This run uses the IHP SG13G2 PDK with a modified .lib file. The gates' delay, capacitance and power values were changed, so the results differ from those of the original IHP SG13G2. The other PDK files (.lef, .gds, wire RC) are unchanged.

===== src/rtl/ram5_arbiter.sv =====
// Round-robin arbiter sharing the ram5 write and read ports between requesters A and B.
// Each accepted transaction takes three cycles: select (IDLE), drive RAM (ACCESS), respond (RESP).
module ram5_arbiter #(
    parameter int unsigned AW = 5,
    parameter int unsigned DW = 8
) (
    input  logic          clk,
    input  logic          rst_n,
    input  logic          a_req,
    input  logic          a_we,
    input  logic [AW-1:0] a_addr,
    input  logic [DW-1:0] a_wdata,
    input  logic          b_req,
    input  logic          b_we,
    input  logic [AW-1:0] b_addr,
    input  logic [DW-1:0] b_wdata,
    output logic          a_gnt,
    output logic          b_gnt,
    output logic          a_rvalid,
    output logic          b_rvalid,
    output logic [DW-1:0] rdata,
    output logic [AW-1:0] ram_in_address,
    output logic [DW-1:0] ram_in_data,
    output logic          ram_we,
    output logic [AW-1:0] ram_out_address,
    input  logic [DW-1:0] ram_out_data
);

    typedef enum logic [1:0] {StIdle, StAccess, StResp} state_e;

    state_e        state_q, state_d;
    logic          last_q, last_d;    // 1: B was granted last
    logic          owner_q, owner_d;  // 1: B owns the in-flight transaction
    logic          we_q, we_d;
    logic [AW-1:0] in_addr_q, in_addr_d;
    logic [AW-1:0] out_addr_q, out_addr_d;
    logic [DW-1:0] in_data_q, in_data_d;
    logic [DW-1:0] rdata_q, rdata_d;

    logic          pick_b;
    logic          sel_we;
    logic [AW-1:0] sel_addr;
    logic [DW-1:0] sel_wdata;

    // B wins when it is alone, or on a tie when A was granted last.
    assign pick_b    = b_req & (~a_req | ~last_q);
    assign sel_we    = pick_b ? b_we    : a_we;
    assign sel_addr  = pick_b ? b_addr  : a_addr;
    assign sel_wdata = pick_b ? b_wdata : a_wdata;

    always_comb begin
        state_d    = state_q;
        last_d     = last_q;
        owner_d    = owner_q;
        we_d       = we_q;
        in_addr_d  = in_addr_q;
        in_data_d  = in_data_q;
        out_addr_d = out_addr_q;
        rdata_d    = rdata_q;
        unique case (state_q)
            StIdle: begin
                if (a_req || b_req) begin
                    owner_d = pick_b;
                    last_d  = pick_b;
                    we_d    = sel_we;
                    // RAM address/data registers double as the latched request fields.
                    if (sel_we) begin
                        in_addr_d = sel_addr;
                        in_data_d = sel_wdata;
                    end else begin
                        out_addr_d = sel_addr;
                    end
                    state_d = StAccess;
                end
            end
            StAccess: begin
                if (!we_q) rdata_d = ram_out_data;
                state_d = StResp;
            end
            StResp:  state_d = StIdle;
            default: state_d = StIdle;
        endcase
    end

    always_ff @(posedge clk) begin
        if (!rst_n) begin
            state_q    <= StIdle;
            last_q     <= 1'b1;
            owner_q    <= 1'b0;
            we_q       <= 1'b0;
            in_addr_q  <= '0;
            in_data_q  <= '0;
            out_addr_q <= '0;
            rdata_q    <= '0;
        end else begin
            state_q    <= state_d;
            last_q     <= last_d;
            owner_q    <= owner_d;
            we_q       <= we_d;
            in_addr_q  <= in_addr_d;
            in_data_q  <= in_data_d;
            out_addr_q <= out_addr_d;
            rdata_q    <= rdata_d;
        end
    end

    assign a_gnt           = (state_q == StAccess) && !owner_q;
    assign b_gnt           = (state_q == StAccess) && owner_q;
    assign a_rvalid        = (state_q == StResp) && !we_q && !owner_q;
    assign b_rvalid        = (state_q == StResp) && !we_q && owner_q;
    assign ram_we          = (state_q == StAccess) && we_q;
    assign rdata           = rdata_q;
    assign ram_in_address  = in_addr_q;
    assign ram_in_data     = in_data_q;
    assign ram_out_address = out_addr_q;

endmodule


===== config.mk =====
export PLATFORM = ihp-sg13g2
export DESIGN_NAME = ram5_arbiter
export DESIGN_NICKNAME = d
export VERILOG_FILES = /design/src/rtl/ram5_arbiter.sv
export SDC_FILE = /design/constraint.sdc
export NUM_CORES = 1
export LEC_CHECK = 0
export ABC_AREA = 1
export BUFFER_PORTS_ARGS = -buffer_cell sg13g2_buf_2
export CORE_ASPECT_RATIO = 0.8
export CORE_MARGIN = 20
export CORE_UTILIZATION = 25
export DETAILED_ROUTE_END_ITERATION = 16
export GPL_TIMING_DRIVEN = 0
export LIB_FILES = /design/modified/sg13g2_stdcell_typ_1p20V_25C.lib
export PLACE_DENSITY = 0.45
export SYNTH_ARGS = -nofsm -noshare
export SYNTH_HDL_FRONTEND = slang
export SYNTH_SLANG_ARGS = --single-unit

===== constraint.sdc =====
create_clock -name clk -period 1.5 [get_ports clk]
set_input_delay 0.15 -clock clk [delete_from_list [all_inputs] [get_ports clk]]
set_output_delay 0.15 -clock clk [all_outputs]
set_load 0.005 [all_outputs]

===== ihp-sg13g2_excerpts/config.mk =====
# From ihp-sg13g2/config.mk (excerpt)
# A value set with ?= is a default, which the design's own settings replace.
export DONT_USE_CELLS += \
sg13g2_lgcp_1 \
sg13g2_sighold \
sg13g2_slgcp_1 \
sg13g2_dfrbp_2
export CORE_MARGIN ?= 17.5
export PLACE_DENSITY ?= 0.65
export MIN_ROUTING_LAYER    ?= Metal2
export MAX_ROUTING_LAYER    ?= Metal5

===== ihp-sg13g2_excerpts/tech.lef =====
# From ihp-sg13g2/lef/sg13g2_tech.lef (excerpt)
LAYER Metal2
  TYPE ROUTING ;
  DIRECTION VERTICAL ;
  PITCH 0.48 ;
  WIDTH 0.20 ;
END Metal2
LAYER Metal3
  TYPE ROUTING ;
  DIRECTION HORIZONTAL ;
  PITCH 0.42 ;
  WIDTH 0.20 ;
END Metal3
LAYER Metal4
  TYPE ROUTING ;
  DIRECTION VERTICAL ;
  PITCH 0.48 ;
  WIDTH 0.20 ;
END Metal4
LAYER Metal5
  TYPE ROUTING ;
  DIRECTION HORIZONTAL ;
  PITCH 0.42 ;
  WIDTH 0.20 ;
END Metal5
# From ihp-sg13g2/lef/sg13g2_stdcell.lef (excerpt)
SITE CoreSite
  CLASS CORE ;
  SIZE 0.48 BY 3.78 ;
END CoreSite

===== ihp-sg13g2_excerpts/setRC.tcl =====
# From ihp-sg13g2/setRC.tcl (excerpt)
# Resistance in kohm and capacitance in pF, per um of wire. Final timing uses extracted values instead.
set_layer_rc -layer Metal2 -resistance 2.53519E-03 -capacitance 1.69121E-04
set_layer_rc -layer Metal3 -resistance 1.54329E-03 -capacitance 1.82832E-04
set_layer_rc -layer Metal4 -resistance 6.31424E-04 -capacitance 1.66454E-04
set_layer_rc -layer Metal5 -resistance 6.84051E-04 -capacitance 8.57431E-05
set_wire_rc -signal -resistance 2.07259E-03 -capacitance 1.73072E-04
set_wire_rc -clock -resistance 2.48603E-03 -capacitance 1.44812E-04

===== ihp-sg13g2_excerpts/modified/cells.lib =====
/* modified .lib: these are not the original PDK's values */
/* An excerpt, not the whole library; the values are the modified ones that the flow read. Cells:
   for some kinds of gate, the type with the most total area after synthesis (run 1). Some cells of
   the worst setup path after layout (run 1) are included. Some of that path's arcs have their delay
   table, with only the index points near the path's slews and loads. The other tables are samples,
   cut to their first index points. Everything else is left out. */
/* /design/modified/sg13g2_stdcell_typ_1p20V_25C.lib (modified) */
library (sg13g2_stdcell_typ_1p20V_25C) {
  delay_model : table_lookup;
  capacitive_load_unit (1,pf);
  leakage_power_unit : "1pW";
  time_unit : "1ns";
  voltage_unit : "1V";
  input_threshold_pct_fall : 50;
  input_threshold_pct_rise : 50;
  nom_voltage : 1.2;
  output_threshold_pct_fall : 50;
  output_threshold_pct_rise : 50;
  slew_lower_threshold_pct_fall : 20;
  slew_lower_threshold_pct_rise : 20;
  slew_upper_threshold_pct_fall : 80;
  slew_upper_threshold_pct_rise : 80;
  power_lut_template (POWER_7x7ds1) {
    variable_1 : input_transition_time;
    variable_2 : total_output_net_capacitance;
  }
  lu_table_template (TIMING_DELAY_7x7ds1) {
    variable_1 : input_net_transition;
    variable_2 : total_output_net_capacitance;
  }
  power_lut_template (passive_POWER_7x1ds1) {
    variable_1 : input_transition_time;
  }
  cell (sg13g2_a21oi_1) {
    area : 9.072;
    cell_leakage_power : 41.2117;
    pin (Y) {
      direction : "output";
      function : "!((A1*A2)+B1)";
      timing () {
        related_pin : "A1";
        timing_sense : negative_unate;
        timing_type : combinational;
        cell_rise (TIMING_DELAY_7x7ds1) {
          index_1 ("0.0186, 0.0966, 0.174");
          index_2 ("0.001, 0.0234, 0.039");
          values ( \
            "0.0455029, 0.173342, 0.260674", \
            "0.0704684, 0.204827, 0.29257", \
            "0.0841345, 0.231298, 0.320158" \
          );
        }
      }
    }
    pin (A1) {
      direction : "input";
      capacitance : 0.00346601;
    }
    pin (A2) {
      direction : "input";
      capacitance : 0.00350691;
    }
    pin (B1) {
      direction : "input";
      capacitance : 0.00331003;
    }
  }
  cell (sg13g2_and3_1) {
    area : 12.7008;
    cell_leakage_power : 109.996;
    pin (X) {
      direction : "output";
      function : "(A*B*C)";
      timing () {
        related_pin : "A";
        timing_sense : positive_unate;
        timing_type : combinational;
        cell_rise (TIMING_DELAY_7x7ds1) {
          index_1 ("0.0186, 0.0966, 0.174");
          index_2 ("0.001, 0.0234");
          values ( \
            "0.0683243, 0.125786", \
            "0.092492, 0.150342", \
            "0.110085, 0.169102" \
          );
        }
      }
    }
    pin (A) {
      direction : "input";
      capacitance : 0.00228215;
    }
    pin (B) {
      direction : "input";
      capacitance : 0.00226297;
    }
    pin (C) {
      direction : "input";
      capacitance : 0.00227023;
    }
  }
  cell (sg13g2_buf_1) {
    area : 7.2576;
    cell_leakage_power : 46.3331;
    pin (X) {
      direction : "output";
      function : "A";
      timing () {
        related_pin : "A";
        timing_sense : positive_unate;
        timing_type : combinational;
        cell_rise (TIMING_DELAY_7x7ds1) {
          index_1 ("0.0186, 0.0966");
          index_2 ("0.0234, 0.039, 0.0648");
          values ( \
            "0.069189, 0.0953346, 0.138491", \
            "0.0895368, 0.115725, 0.158814" \
          );
        }
      }
    }
    pin (A) {
      direction : "input";
      capacitance : 0.0026029;
    }
  }
  cell (sg13g2_dfrbpq_1) {
    area : 48.9888;
    cell_leakage_power : 193.996;
    pin (Q) {
      direction : "output";
      function : "IQ";
      timing () {
        related_pin : "CLK";
        timing_sense : non_unate;
        timing_type : rising_edge;
        cell_fall (TIMING_DELAY_7x7ds1) {
          index_1 ("0.0186, 0.0966");
          index_2 ("0.001, 0.0234, 0.039");
          values ( \
            "0.0894853, 0.121288, 0.141364", \
            "0.111299, 0.143175, 0.16333" \
          );
        }
      }
    }
    pin (CLK) {
      direction : "input";
      capacitance : 0.00232653;
      internal_power () {
        rise_power (passive_POWER_7x1ds1) {
          index_1 ("0.0186, 0.0966, 0.174");
          values ( \
            "0.00839557, 0.00810198, 0.00812204" \
          );
        }
      }
    }
    pin (D) {
      direction : "input";
      capacitance : 0.00119248;
    }
    pin (RESET_B) {
      direction : "input";
      capacitance : 0.00427279;
    }
    ff (IQ,IQN) {
      clear : "RESET_B'";
      clocked_on : "CLK";
      next_state : "D";
    }
  }
  cell (sg13g2_inv_1) {
    area : 5.4432;
    cell_leakage_power : 26.4613;
    pin (Y) {
      direction : "output";
      function : "!(A)";
      timing () {
        related_pin : "A";
        timing_sense : negative_unate;
        timing_type : combinational;
        cell_rise (TIMING_DELAY_7x7ds1) {
          index_1 ("0.0186, 0.0966");
          index_2 ("0.001, 0.0234");
          values ( \
            "0.020976, 0.0865948", \
            "0.0406301, 0.129927" \
          );
        }
      }
      internal_power () {
        related_pin : "A";
        rise_power (POWER_7x7ds1) {
          index_1 ("0.0186, 0.0966, 0.174");
          index_2 ("0.001, 0.0234, 0.039");
          values ( \
            "0.00208017, 0.00267497, 0.00266679", \
            "0.00207955, 0.00234386, 0.00244889", \
            "0.00233092, 0.00226756, 0.002331" \
          );
        }
      }
    }
    pin (A) {
      direction : "input";
      capacitance : 0.00355564;
    }
  }
  cell (sg13g2_mux2_1) {
    area : 18.144;
    cell_leakage_power : 123.169;
    pin (X) {
      direction : "output";
      function : "(!S*A0)+(S*A1)";
      timing () {
        related_pin : "A0";
        timing_sense : positive_unate;
        timing_type : combinational;
        cell_rise (TIMING_DELAY_7x7ds1) {
          index_1 ("0.0186, 0.0966, 0.174");
          index_2 ("0.001, 0.0234, 0.039");
          values ( \
            "0.0505456, 0.0957274, 0.124127", \
            "0.0732667, 0.118661, 0.147123", \
            "0.0887282, 0.134694, 0.163247" \
          );
        }
      }
    }
    pin (A0) {
      direction : "input";
      capacitance : 0.00250249;
    }
    pin (A1) {
      direction : "input";
      capacitance : 0.00259615;
    }
    pin (S) {
      direction : "input";
      capacitance : 0.00454528;
    }
  }
  cell (sg13g2_nand2_1) {
    area : 7.2576;
    cell_leakage_power : 49.5598;
    pin (Y) {
      direction : "output";
      function : "!(A*B)";
      timing () {
        related_pin : "A";
        timing_sense : negative_unate;
        timing_type : combinational;
        cell_rise (TIMING_DELAY_7x7ds1) {
          index_1 ("0.0186, 0.0966, 0.174");
          index_2 ("0.001, 0.0234, 0.039");
          values ( \
            "0.0240811, 0.0920719, 0.137902", \
            "0.0463279, 0.137284, 0.184748", \
            "0.0574301, 0.173106, 0.22624" \
          );
        }
      }
    }
    pin (A) {
      direction : "input";
      capacitance : 0.00323224;
    }
    pin (B) {
      direction : "input";
      capacitance : 0.00333549;
    }
  }
  cell (sg13g2_nor2_1) {
    area : 7.2576;
    cell_leakage_power : 49.7541;
    pin (Y) {
      direction : "output";
      function : "!(A+B)";
    }
    pin (A) {
      direction : "input";
      capacitance : 0.00282783;
    }
    pin (B) {
      direction : "input";
      capacitance : 0.00271473;
    }
  }
  cell (sg13g2_nor2b_2) {
    area : 12.7008;
    pin (Y) {
      direction : "output";
      function : "!(A+!B_N)";
      timing () {
        related_pin : "A";
        timing_sense : negative_unate;
        timing_type : combinational;
        cell_rise (TIMING_DELAY_7x7ds1) {
          index_1 ("0.0186, 0.0966, 0.174");
          index_2 ("0.001, 0.0468");
          values ( \
            "0.0227342, 0.123519", \
            "0.0379659, 0.14966", \
            "0.0456604, 0.174508" \
          );
        }
      }
      timing () {
        related_pin : "B_N";
        timing_sense : positive_unate;
        timing_type : combinational;
        cell_fall (TIMING_DELAY_7x7ds1) {
          index_1 ("0.0186, 0.0966, 0.174");
          index_2 ("0.001, 0.0468");
          values ( \
            "0.0518367, 0.096035", \
            "0.0790616, 0.124037", \
            "0.0972967, 0.143305" \
          );
        }
      }
    }
    pin (A) {
      direction : "input";
      capacitance : 0.00527463;
    }
    pin (B_N) {
      direction : "input";
      capacitance : 0.00249284;
    }
  }
  cell (sg13g2_o21ai_1) {
    area : 9.072;
    cell_leakage_power : 64.5864;
    pin (Y) {
      direction : "output";
      function : "!((A1+A2)*B1)";
      timing () {
        related_pin : "A2";
        timing_sense : negative_unate;
        timing_type : combinational;
        cell_fall (TIMING_DELAY_7x7ds1) {
          index_1 ("0.0186, 0.0966");
          index_2 ("0.001, 0.0234, 0.039");
          values ( \
            "0.026346, 0.0895609, 0.132566", \
            "0.041919, 0.113056, 0.156617" \
          );
        }
      }
      internal_power () {
        related_pin : "B1";
        rise_power (POWER_7x7ds1) {
          index_1 ("0.0186, 0.0966");
          index_2 ("0.001, 0.0234");
          values ( \
            "0.0019678, 0.00256453", \
            "0.00178959, 0.00229028" \
          );
        }
      }
    }
    pin (A1) {
      direction : "input";
      capacitance : 0.00296696;
    }
    pin (A2) {
      direction : "input";
      capacitance : 0.00293973;
    }
    pin (B1) {
      direction : "input";
      capacitance : 0.00282447;
    }
  }
  cell (sg13g2_tiehi) {
    area : 7.2576;
    cell_leakage_power : 44.7109;
    pin (L_HI) {
      direction : "output";
      function : "1";
    }
  }
}

(results with the modified .lib)
# The excerpt's cells in the synthesized netlist (run 1)
[synth_cells_by_type]
columns = ["cell", "count", "total_area_um2"]
rows = [
  ["dfrbpq_1", 31, 1518.7],
  ["o21ai_1", 46, 417.3],
  ["inv_1", 32, 174.2],
  ["nor2_1", 23, 166.9],
  ["mux2_1", 8, 145.2],
  ["a21oi_1", 10, 90.7],
  ["buf_1", 6, 43.5],
  ["nand2_1", 6, 43.5],
  ["nor2b_2", 3, 38.1],
  ["and3_1", 1, 12.7],
  ["tiehi", 1, 7.3],
  ["types not in the excerpt (7)", 23, 239.5],
  ["all cells", 190, 2897.6],
]

# Worst setup path after layout (run 1), arc by arc
# Loads are pin plus wire capacitance. Wire resistance can move a delay away from a plain table lookup.
[layout_path_start]
kind = "register to register"
launch_clk_at_ns = 0.1240
[layout_arcs]
columns = ["cell", "pins", "edges", "wire_delay_in_ns", "input_slew_ns", "load_cap_pF", "cell_delay_ns"]
rows = [
  ["dfrbpq_1", "CLK->Q", "rise->fall", 0.0000, 0.0204, 0.0068, 0.0982],
  ["nor2b_2", "B_N->Y", "fall->fall", 0.0000, 0.0175, 0.0137, 0.0636],
  ["nor2b_2", "A->Y", "fall->rise", 0.0001, 0.0277, 0.0104, 0.0454],
  ["buf_8", "A->X", "rise->rise", 0.0000, 0.0441, 0.0190, 0.0452],
  ["buf_1", "A->X", "rise->rise", 0.0001, 0.0143, 0.0518, 0.1150],
  ["nor2b_2", "A->Y", "rise->fall", 0.0006, 0.1294, 0.0067, 0.0409],
  ["o21ai_1", "A2->Y", "fall->rise", 0.0000, 0.0273, 0.0253, 0.1561],
  ["buf_2", "A->X", "rise->rise", 0.0002, 0.1832, 0.0185, 0.0884],
  ["buf_1", "A->X", "rise->rise", 0.0002, 0.0317, 0.0368, 0.0949],
  ["o21ai_1", "A2->Y", "rise->fall", 0.0001, 0.0933, 0.0044, 0.0521],
  ["nor2b_1", "A->Y", "fall->rise", 0.0000, 0.0348, 0.0037, 0.0418],
]
[layout_capture]
arrival_ns = 0.9671
required_time_ns = 1.5552
path_slack_ns = 0.5881

(results with the modified .lib)
==> results of run 1 <==
[worst paths after layout]
| kind | end | slack (ps) | cells past startpoint |
|---|---|---|---|
| max | ram_in_address[3] | 590 | 10 |
| min | rdata[0] | 130 | 3 |
| max reg2reg | ram_in_address[3] | 590 | 10 |
| min reg2reg | state_q[1] | 190 | 1 |
[flip-flops by register name (all words and copies together) (netlist names)]
name,flops
ram_in_data,8
rdata,8
ram_in_address,5
ram_out_address,5
state_q,2
last_q,1
owner_q,1
we_q,1
[worst max-delay path: cells and delay by family, from the launching register on]
kind	cells	cell delay, ps
AOI/OAI and AO/OA	2	210
and+or+nand+nor	4	190
buffers and inverters	4	340
DFF	1	100
[layout make-up]
type	count	area share
Sequential cell	31	0.3848
Inverter	33	0.04598
Tie cell	31	0.05701
Clock buffer	10	0.03494
Timing Repair Buffer	78	0.1756
Buffer	8	0.01931
Multi-Input combinational cell	117	0.2823
[metal layers]
metal,vias to the layer above,track usage,part of all wire
Metal5,-,0,0
Metal4,0,0,0.0016
Metal2,632,0.1017,0.49
Metal1,849,-,-
Metal3,2,0.08532,0.51
[logic make-up after synthesis]
group | synth area share
buffers and inverters | 0.08892
other | 0.002505
and+or+nand+nor | 0.1590
muxes | 0.05009
DFF | 0.5241
AOI/OAI and AO/OA | 0.1753
[power by group through the flow]
| stage | combinational, mW | clock (mW) | sequential [mW] |
|---|---|---|---|
| 5_1_grt | 0.352 | 0.487 | 0.965 |
| 3_3_place_gp | 0.307 | 0 | 0.964 |
| 6_report | 0.306 | 0.430 | 0.959 |
| 3_5_place_dp | 0.315 | 0 | 0.965 |
| 2_1_floorplan | 0.162 | 0 | 0.961 |
| 4_1_cts | 0.316 | 0.454 | 0.960 |
[Yosys cell counts, types with 2 or more instances]
| cell | number |
|---|---|
| sg13g2_nor3_1 | 5 |
| sg13g2_nor3_2 | 2 |
| sg13g2_buf_1 | 6 |
| sg13g2_nor2_1 | 23 |
| sg13g2_nor2b_2 | 3 |
| sg13g2_dfrbpq_1 | 31 |
| sg13g2_a21oi_1 | 10 |
| sg13g2_o21ai_1 | 46 |
| sg13g2_mux2_1 | 8 |
| sg13g2_nor4_1 | 2 |
| sg13g2_nor2b_1 | 11 |
| sg13g2_nand2_1 | 6 |
| sg13g2_inv_1 | 32 |
==> summary.md, run 1 <==
| Metric | Value |
|---|---|
| Count of port buffers added during placement | 70 |
| Starting utilization of the core area | 0.2662 |
| Post-route design area | 3946 µm² |
| Outcome | finished, final reports clean |
| Final Core Density | 0.3625 |
| DRC errors left | 0 |
| Clock Skews | 1.349 ps |
| Wire length per cell | 22.65 µm |
| Critical-path top delay cell | sg13g2_o21ai_1 |
| Final worst path period share | 0.6079 |
| Switching Fraction | 0.2131 |
| Total Routing Usage GR | 0.04628 |
| Critical path type | reg2reg |
| Commonest cells after routing, fill and taps aside | sg13g2_buf_2, sg13g2_o21ai_1, sg13g2_inv_1 |
| Vias per cell | 4.815 |
| Endpoint type of the worst setup path | flip-flop |
| Data arrival time of the critical path | 970 ps |
| Internal cell power | 1.334 mW |
| Tightest Pin Transition | 209.2 ps |
| Nature of the critical path startpoint | flip-flop |
| Share of total power in the clock network | 0.254 |
| Leading cell types by total area after synthesis | sg13g2_dfrbpq_1, sg13g2_o21ai_1, sg13g2_inv_1, sg13g2_nor2_1, sg13g2_mux2_1 |
| Initial antenna violation count | 0 |
| Final worst hold slack | 129.9 ps |
| TritonCTS clock tree | done |
| Taps Inserted | 0 |
| CP Data Required Time | 1560 ps |
| Placed insts | 298 |
| Combined flip-flop and latch cell area | 1519 µm² |
| Post-synth design cell area | 2898 µm² |
| Pwr dens | 429.6 nW/µm² |
| Number of antenna-violating nets in the routed design | 0 |
| Metal4 Wirelength | 11 µm |
| Overall via count from detail_route | 1,483 |
| Final non-filler cell total | 308 |
| Most common cell after layout, fill and taps aside | sg13g2_buf_2 |
| Maximum number of pins on one net before global-route repair | 9 |
| Sum of net half-perimeters after detailed placement | 5.797 mm |
| Number of gates given a new drive strength after cts | 0 |
| Number of placement rows | 24 |
| Detailed Routing Iterations Pass 1 | 4 |
| Buffers from clock root to sink, at most | 2 |
| Top cell by count, worst path | sg13g2_nor2b_2 |
| Core box area | 10,890 µm² |
| Final global-route overflow total | 0 |
| Final min period | 911.9 ps |
| Crit-path max cell delay | 160 ps |
| Fin worst setup slack | 588.1 ps |
| Critical path origin | last_q |
| Clock Latency Late Sink | 120 ps |
| Routed length on Metal3 | 3.575 mm |
| Net count of the finished layout | 349 |
| Number of clock sinks seen by CTS | 31 |
| Number of failing hold endpoints at the final stage | 0 |
| Weighted congestion reported at the end of routability-driven placement | 0.5356 |
| Net Sw Power | 0.3612 mW |
| Library cell with the largest summed area after synthesis | sg13g2_dfrbpq_1 |
| Drt first-iter violations | 21 |
| Cts-stage hold buffer count | 0 |
| Area growth, synth to finish | 36.19% |
| Number of warnings reported in the yosys synthesis log | 1 |
| Slew margin rel. | 0.9166 |
| Maxcap violations | 0 |
| Gate power share | 0.181 |
| Die height | 136.3 µm |
| Number of clock buffers inserted by TritonCTS | 9 |
| CTS H-tree lvls | 3 |
| Number of synthesized register bits | 31 |
| Clock slew seen by the registers of the worst setup and hold paths | 20 ps |
| Clock tree root driver cell | sg13g2_buf_4 |
| Diodes inserted | 0 |
| Sequential Power Share | 0.566 |
| Proportion of synthesized chip area in sequential cells | 0.5241 |
| Combined area of the multi-input logic cells | 1114 µm² |
| Peak ir drop on the vdd network | 5020 µV |
| Total Routed Length | 6.975 mm |
| Most common flop cell mapped by yosys | sg13g2_dfrbpq_1 |
| Area share of the largest cell type after synthesis | 0.5241 |
| Global-route wire length before repair | 10.63 mm |
| Setup TNS | 0 ps |
| Post-CTS setup-driven buffer insertion count | 0 |
| Total power of the final layout | 1.695 mW |
| Minimum setup slack after placement | 472.2 ps |
| Hold/Removal Path Class | in2reg |
| Fraction of layout cells with a size suffix above 1 | 0.2825 |
| Syn avg cell area | 15.25 µm² |
| I/O pins | 71 |
| Fillers | 760 |
| Startpoint of the worst hold path | rst_n |
| Area of placed instances | 3808 µm² |
| Total count of max-transition violations in the final report | 0 |
| Startpoint of the worst-slack reg-to-reg timing path | last_q |
| Unrepaired setup endpoints after global routing | false |
| Max FO, Critical Path | 8 |
| Cell Chain, Critical Path | nor2b_2 -> nor2b_2 -> buf_8 -> buf_1 -> nor2b_2 -> o21ai_1 -> buf_2 -> buf_1 -> o21ai_1 -> nor2b_1 |
| Pins over their fanout limit | 0 |
| Unique cell type count in the Yosys netlist | 18 |
| Full die area | 21,860 µm² |
| Final setup violation count | 0 |
| Leakage power | 323.6 nW |
| Achievable Freq | 1.097 GHz |
| Number of global-route vias before repair | 1,662 |
| Instance count of the mapped netlist | 190 |
| Metal2 Routed Length | 3.389 mm |
| X dimension of the die | 160.4 µm |
No activity file was read; power rests on OpenSTA's default activity.
==> run 2, diff against run 1 <==
- clock period: 1.5 -> 0.9 ns (I/O delays scaled with it)
(results with the modified .lib)
==> summary.md, run 2 (synthesis results as in run 1) <==
| Metric | Value |
|---|---|
| Max FO, Critical Path | 8 (unchanged) |
| Slew margin rel. | 0.9150 (was 0.9166) |
| Number of failing hold endpoints at the final stage | 0 (unchanged) |
| Startpoint of the worst-slack reg-to-reg timing path | last_q (unchanged) |
| Final worst hold slack | 69.32 ps (was 129.9 ps) |
| Endpoint type of the worst setup path | flip-flop (unchanged) |
| Wire length per cell | 22.59 µm (was 22.65 µm) |
| Metal2 Use GR | 0.1017 (unchanged) |
| Total Routed Length | 6.981 mm (was 6.975 mm) |
| Cell class contributing the biggest share of worst-path delay | buffers and inverters (unchanged) |
| Number of placement rows | 24 (unchanged) |
| Worst R2R Setup Slack | 140 ps (was 590 ps) |
| Tightest Pin Transition | 213.0 ps (was 209.2 ps) |
| Total count of max-transition violations in the final report | 0 (unchanged) |
| Final worst path period share | 0.8448 (was 0.6079) |
| Maxcap violations | 0 (unchanged) |
| Full die area | 21,860 µm² (unchanged) |
| Initial antenna violation count | 0 (unchanged) |
| Taps Inserted | 0 (unchanged) |
| I/O pins | 71 (unchanged) |
| Clock Skews | 1.257 ps (was 1.349 ps) |
| Commonest cells after routing, fill and taps aside | sg13g2_buf_2, sg13g2_o21ai_1, sg13g2_inv_1 (unchanged) |
| Buffers plus inverters on the worst setup path | 4 (unchanged) |
| Fraction of layout cells with a size suffix above 1 | 0.2848 (was 0.2825) |
| CP Data Required Time | 960 ps (was 1560 ps) |
| Cts-stage hold buffer count | 0 (unchanged) |
| Total Routing Usage GR | 0.04633 (was 0.04628) |
| X dimension of the die | 160.4 µm (unchanged) |
| Crit-path max cell delay | 100 ps (was 160 ps) |
| Count of port buffers added during placement | 70 (unchanged) |
| Metal4 track demand over resource | 0 (unchanged) |
| Global-route wire length before repair | 10.64 mm (was 10.63 mm) |
| CTS H-tree lvls | 3 (unchanged) |
| Cell Chain, Critical Path | nor2b_2 -> nor2b_2 -> buf_8 -> buf_2 -> nor2b_2 -> o21ai_1 -> buf_2 -> buf_1 -> o21ai_1 -> nor2b_1 (was nor2b_2 -> nor2b_2 -> buf_8 -> buf_1 -> nor2b_2 -> o21ai_1 -> buf_2 -> buf_1 -> o21ai_1 -> nor2b_1) |
| Pwr dens | 715.0 nW/µm² (was 429.6 nW/µm²) |
| Vias per cell | 4.825 (was 4.815) |
| Core box area | 10,890 µm² (unchanged) |
| Clock Latency Late Sink | 120 ps (about the same) |
| Worst flop-to-flop path endpoint | ram_in_address[3] (unchanged) |
| Global-route layer with the greatest usage | Metal2 (unchanged) |
| Fraction of Metal3 tracks used by global routing | 0.08548 (was 0.08532) |
| Overall via count from detail_route | 1,491 (was 1,483) |
| Critical path origin | last_q (unchanged) |
| Hold Crit Depth | 3 (unchanged) |
| Weighted congestion reported at the end of routability-driven placement | 0.5356 (unchanged) |
| Detailed Routing Iterations Pass 1 | 4 (unchanged) |
| DRC errors left | 0 (unchanged) |
| Die height | 136.3 µm (unchanged) |
| Number of clock sinks seen by CTS | 31 (unchanged) |
| Peak ir drop on the vdd network | 8426 µV (was 5020 µV) |
| Most common cell after layout, fill and taps aside | sg13g2_buf_2 (unchanged) |
| Drt first-iter violations | 28 (was 21) |
| Number of global-route vias before repair | 1,662 (unchanged) |
| Outcome | finished, final reports clean (unchanged) |
| Sum of net half-perimeters after detailed placement | 5.797 mm (unchanged) |
| Diodes inserted | 0 (unchanged) |
| Top cell by count, worst path | sg13g2_nor2b_2 (unchanged) |
| Unrepaired setup endpoints after global routing | false (unchanged) |
| Clock slew seen by the registers of the worst setup and hold paths | 20 ps (about the same) |
| Starting utilization of the core area | 0.2662 (unchanged) |
| Pins over their fanout limit | 0 (unchanged) |
| Startpoint of the worst hold path | rst_n (unchanged) |
| Final non-filler cell total | 309 (was 308) |
| Buffers from clock root to sink, at most | 2 (unchanged) |
| Final global-route overflow total | 0 (unchanged) |
| Leakage power | 323.3 nW (was 323.6 nW) |
| Critical path type | reg2reg (unchanged) |
| Number of clock buffers inserted by TritonCTS | 9 (unchanged) |
| Nature of the critical path startpoint | flip-flop (unchanged) |
| Final setup violation count | 0 (unchanged) |
| Hold/Removal Path Class | in2reg (unchanged) |
| Achievable Freq | 1.315 GHz (was 1.097 GHz) |
| Data arrival time of the critical path | 820 ps (was 970 ps) |
| Hold endpoint | rdata[0] (unchanged) |
| Placed insts | 298 (unchanged) |
| Net count of the finished layout | 350 (was 349) |
| TritonCTS clock tree | done (unchanged) |
| Number of antenna-violating nets in the routed design | 0 (unchanged) |
| Cell count of the worst reg-to-reg path | 10 (unchanged) |
| Clock tree root driver cell | sg13g2_buf_4 (unchanged) |
| Area growth, synth to finish | 36.51% (was 36.19%) |
| Maximum number of pins on one net before global-route repair | 9 (unchanged) |
| Critical-path top delay cell | sg13g2_dfrbpq_1 (was sg13g2_o21ai_1) |
| Final min period | 760.3 ps (was 911.9 ps) |
run 2: how the worst max path moves through the flow:
stage                     slack [ps]  depth (start not counted)           endpoint
after floorplan                  310                          8  ram_in_address[3]
after detailed placement         -70                         12  ram_in_address[3]
after global routing              30                         10  ram_in_address[3]
after global placement           130                         10  ram_in_address[3]
final                            140                         10  ram_in_address[3]
after CTS                         60                         10  ram_in_address[3]
run 2: report_power, final:
group,internal (mW),switching (mW)
sequential,1.55,0.0470
clock,0.409,0.306
combinational,0.266,0.249
total,2.23,0.602
run 2: final cells by class:
| cell class | count | area [µm²] |
|---|---|---|
| clock buffers | 10 | 137.9 |
| flip-flops and latches | 31 | 1519 |
| plain buffers | 8 | 76.20 |
| fillers | 758 | 6931 |
| tie cells | 31 | 225.0 |
| repair buffers | 79 | 702.2 |
| inverters | 33 | 181.4 |
| multi-input cells | 117 | 1114 |
run 2: routing by layer:
layer   routed length, µm  vias up  part of all wire
Metal5                  0        -                 0
Metal4                  7        0            0.0010
Metal3               3597        2              0.52
Metal2               3376      639              0.48
Metal1                  -      850                 -
run 2: timing repair:
item                       4_1_cts  5_1_grt
pin swaps                        1        0
gates resized for setup          0        1
setup buffers                    1        0
setup endpoints to repair        8        5
run 2: metrics by stage:
stage                     cell area, µm²  TNS, ps  utilization  worst slack (ps)  power, mW
after floorplan                     3115        0            -             305.6      1.873
after global placement              3750        0       0.3445             128.8      2.118
final                               3955        0       0.3633             139.7      2.828
after CTS                           3954        0       0.3632             61.81      2.887
after detailed placement            3808   -418.9       0.3498            -67.79      2.133
after global routing                3955        0       0.3633             26.21      3.010
run 2: worst reg2reg max path: cells and delay by family (launching register included):
| family | cells | stage delay, ps |
|---|---|---|
| buffers and inverters | 4 | 300 |
| and+or+nand+nor | 4 | 180 |
| AOI/OAI and AO/OA | 2 | 120 |
| DFF | 1 | 100 |
==> run 3, diff against run 2 <==
- ABC_AREA: 1 -> 0
- PLACE_DENSITY: 0.45 -> 0.44
- clock period: 0.9 -> 0.8 ns (I/O delays scaled with it)
(results with the modified .lib)
==> summary.md, run 3 <==
| Metric | Value |
|---|---|
| Outcome | finished, final reports clean (unchanged) |
| Diodes inserted | 0 (unchanged) |
| Final non-filler cell total | 343 (was 309) |
| Starting utilization of the core area | 0.2640 (was 0.2662) |
| Taps Inserted | 0 (unchanged) |
| Cell count of the worst reg-to-reg path | 6 (was 10) |
| Metal2 Routed Length | 4.525 mm (was 3.376 mm) |
| I/O pins | 71 (unchanged) |
| Total power of the final layout | 3.349 mW (was 2.828 mW) |
| CTS H-tree lvls | 3 (unchanged) |
| Commonest cells after routing, fill and taps aside | sg13g2_buf_2, sg13g2_buf_1, sg13g2_inv_1 (was sg13g2_buf_2, sg13g2_o21ai_1, sg13g2_inv_1) |
| Proportion of synthesized chip area in sequential cells | 0.4915 (was 0.5241) |
| Number of clock buffers inserted by TritonCTS | 9 (unchanged) |
| Instance count of the mapped netlist | 206 (was 190) |
| Number of synthesized register bits | 31 (unchanged) |
| Most common flop cell mapped by yosys | sg13g2_dfrbpq_1 (unchanged) |
| Area share of the largest cell type after synthesis | 0.4915 (was 0.5241) |
| Maximum number of pins on one net before global-route repair | 9 (unchanged) |
| DRC errors left | 0 (unchanged) |
| Vias per cell | 5.041 (was 4.825) |
| Post-route design area | 4318 µm² (was 3955 µm²) |
| Overall via count from detail_route | 1,729 (was 1,491) |
| Slew margin rel. | 0.8917 (was 0.9150) |
| Wire length per cell | 24.91 µm (was 22.59 µm) |
| Critical path type | reg2reg (unchanged) |
| Post-synth top cells | sg13g2_inv_1, sg13g2_dfrbpq_1, sg13g2_o21ai_1, sg13g2_a221oi_1, sg13g2_buf_1 (was sg13g2_o21ai_1, sg13g2_inv_1, sg13g2_dfrbpq_1, sg13g2_nor2_1, sg13g2_nor2b_1) |
| Endpoint type of the worst setup path | flip-flop (unchanged) |
| Maxcap violations | 0 (unchanged) |
| Number of failing hold endpoints at the final stage | 0 (unchanged) |
| Peak ir drop on the vdd network | 9136 µV (was 8426 µV) |
| Die height | 139.4 µm (was 136.3 µm) |
| Routed length on Metal3 | 4.008 mm (was 3.597 mm) |
| CP Data Required Time | 850 ps (was 960 ps) |
| Max FO, Critical Path | 8 (unchanged) |
| Final worst path period share | 0.9202 (was 0.8448) |
| Area of placed instances | 4037 µm² (was 3808 µm²) |
| Area growth, synth to finish | 39.75% (was 36.51%) |
| Number of global-route vias before repair | 1,930 (was 1,662) |
| Sum of net half-perimeters after detailed placement | 7.043 mm (was 5.797 mm) |
| Buffers from clock root to sink, at most | 2 (unchanged) |
| Unique cell type count in the Yosys netlist | 21 (was 18) |
| Initial antenna violation count | 0 (unchanged) |
| Fraction of layout cells with a size suffix above 1 | 0.2682 (was 0.2848) |
| Global-route wire length before repair | 12.80 mm (was 10.64 mm) |
| Pins over their fanout limit | 0 (unchanged) |
| Tightest Pin Transition | 271.5 ps (was 213.0 ps) |
| TritonCTS clock tree | done (unchanged) |
| Hold endpoint | last_q (was rdata[0]) |
| Data arrival time of the critical path | 780 ps (was 820 ps) |
| Clock tree root driver cell | sg13g2_buf_4 (unchanged) |
| Placed insts | 319 (was 298) |
| Clock Skews | 5.588 ps (was 1.257 ps) |
| Final setup violation count | 0 (unchanged) |
| Most frequently used cell type in the post-synthesis netlist | sg13g2_inv_1 (was sg13g2_o21ai_1) |
| Metal4 Wirelength | 12 µm (was 7 µm) |
| Total Routed Length | 8.545 mm (was 6.981 mm) |
| Startpoint of the worst hold path | rst_n (unchanged) |
| Final min period | 736.2 ps (was 760.3 ps) |
| Pwr dens | 775.6 nW/µm² (was 715.0 nW/µm²) |
| Count of port buffers added during placement | 69 (was 70) |
| Total count of max-transition violations in the final report | 0 (unchanged) |
| Number of placement rows | 25 (was 24) |
| Number of warnings reported in the yosys synthesis log | 1 (unchanged) |
| Clock slew seen by the registers of the worst setup and hold paths | 20 ps (about the same) |
| Fin worst setup slack | 63.80 ps (was 139.7 ps) |
| Leading cell types by total area after synthesis | sg13g2_dfrbpq_1, sg13g2_a221oi_1, sg13g2_o21ai_1, sg13g2_inv_1, sg13g2_nand4_1 (was sg13g2_dfrbpq_1, sg13g2_o21ai_1, sg13g2_inv_1, sg13g2_nor2_1, sg13g2_mux2_1) |
| Fillers | 819 (was 758) |
| Net count of the finished layout | 378 (was 350) |
| Nature of the critical path startpoint | flip-flop (unchanged) |
| Worst flop-to-flop path endpoint | ram_in_data[3] (was ram_in_address[3]) |
| Achievable Freq | 1.358 GHz (was 1.315 GHz) |
| Worst R2R Setup Slack | 60 ps (was 140 ps) |
| Clock Latency Late Sink | 130 ps (was 120 ps) |
| Startpoint of the worst-slack reg-to-reg timing path | last_q (unchanged) |
| Post-synth design cell area | 3090 µm² (was 2898 µm²) |
| Uppermost metal layer occupied by signal nets | Metal4 (unchanged) |
| Total Routing Usage GR | 0.05211 (was 0.04633) |
| Setup TNS | 0 ps (unchanged) |
| Weighted congestion reported at the end of routability-driven placement | 0.4704 (was 0.5356) |
| Syn avg cell area | 15.00 µm² (was 15.25 µm²) |
| Number of antenna-violating nets in the routed design | 0 (unchanged) |
| Minimum setup slack after placement | -316.8 ps (was -67.79 ps) |
| Drt first-iter violations | 80 (was 28) |
| Hold Crit Depth | 2 (was 3) |
| Most common cell after layout, fill and taps aside | sg13g2_buf_2 (unchanged) |
| Library cell with the largest summed area after synthesis | sg13g2_dfrbpq_1 (unchanged) |
| Number of clock sinks seen by CTS | 31 (unchanged) |
| Final global-route overflow total | 0 (unchanged) |
| Core box area | 11,700 µm² (was 10,890 µm²) |
| Detailed Routing Iterations Pass 1 | 4 (unchanged) |
| Full die area | 22,910 µm² (was 21,860 µm²) |
| Hold/Removal Path Class | in2reg (unchanged) |
| Leakage power | 342.5 nW (was 323.3 nW) |
| X dimension of the die | 164.3 µm (was 160.4 µm) |
==> run 3: cell count changes after synthesis, moves of 4 or more <==
cell	before	now
sg13g2_buf_1	6	15
sg13g2_nor3_1	5	1
sg13g2_and2_1	0	6
sg13g2_nand4_1	0	13
sg13g2_nand2b_1	0	14
sg13g2_nor2b_1	11	2
sg13g2_nor2_1	23	12
sg13g2_o21ai_1	46	22
sg13g2_a221oi_1	0	19
sg13g2_nand2_1	6	13
==> run 3: layout make-up <==
class / count / area [µm²] / share of cell area
plain buffers: 15 / 112.5 / 0.02605
clock buffers: 16 / 181.4 / 0.04202
inverters: 35 / 190.5 / 0.04412
multi-input cells: 124 / 1277 / 0.2958
flip-flops and latches: 31 / 1520 / 0.3521
tie cells: 31 / 225.0 / 0.05210
repair buffers: 91 / 811.0 / 0.1878
==> run 3: report_power, final <==
| group | total (mW) | internal (mW) | switching [mW] |
|---|---|---|---|
| combinational | 0.620 | 0.302 | 0.318 |
| clock | 0.953 | 0.553 | 0.400 |
| sequential | 1.78 | 1.73 | 0.0486 |
==> run 3: worst max-delay path: stages (launching register included) <==
cell             delay [ps]
sg13g2_dfrbpq_2         110
sg13g2_and2_1            80
sg13g2_o21ai_1           60
sg13g2_a21o_2           150
sg13g2_buf_2             60
sg13g2_buf_4             60
sg13g2_a221oi_1         140
==> run 3: cells by family (layout without fill, tap and decap cells) <==
kind of cell,Yosys count,in the layout,share of synthesized area
AOI/OAI and AO/OA,52,52,0.1879
DFF,31,31,0.4915
other,1,31,0.002349
and+or+nand+nor,67,67,0.1920
muxes,5,5,0.02936
buffers and inverters,50,157,0.09689
==> run 3: how the worst max path moves through the flow <==
stage	start	slack (ps)	depth (start not counted)	end
after global placement	a_req	-320	5	ram_out_address[4]
after detailed placement	a_req	-320	5	ram_out_address[4]
after global routing	last_q	-9	6	ram_in_data[4]
after floorplan	last_q	-80	4	ram_out_address[0]
final	last_q	60	6	ram_in_data[3]
after CTS	last_q	5	6	ram_in_data[3]
==> run 3: routing by layer <==
metal,up-vias,GRT usage
Metal3,8,0.09019
Metal2,754,0.1212
Metal4,0,0
Metal1,967,-
Metal5,-,0
==> run 3: what timing repair did <==
item	4_1_cts	5_1_grt
resized for setup	6	7
setup buffers	5	3
setup endpoints to repair	19	11
cloned	0	0
pin swaps	3	5
hold buffers	0	0
==> run 3: stage by stage <==
step | hold slack [ps] | utilization
2_1_floorplan | 137.7 | -
3_3_place_gp | 184.3 | 0.3363
3_5_place_dp | 190.4 | 0.3450
4_1_cts | 62.84 | 0.3650
5_1_grt | 60.19 | 0.3690
6_report | 67.89 | 0.3690
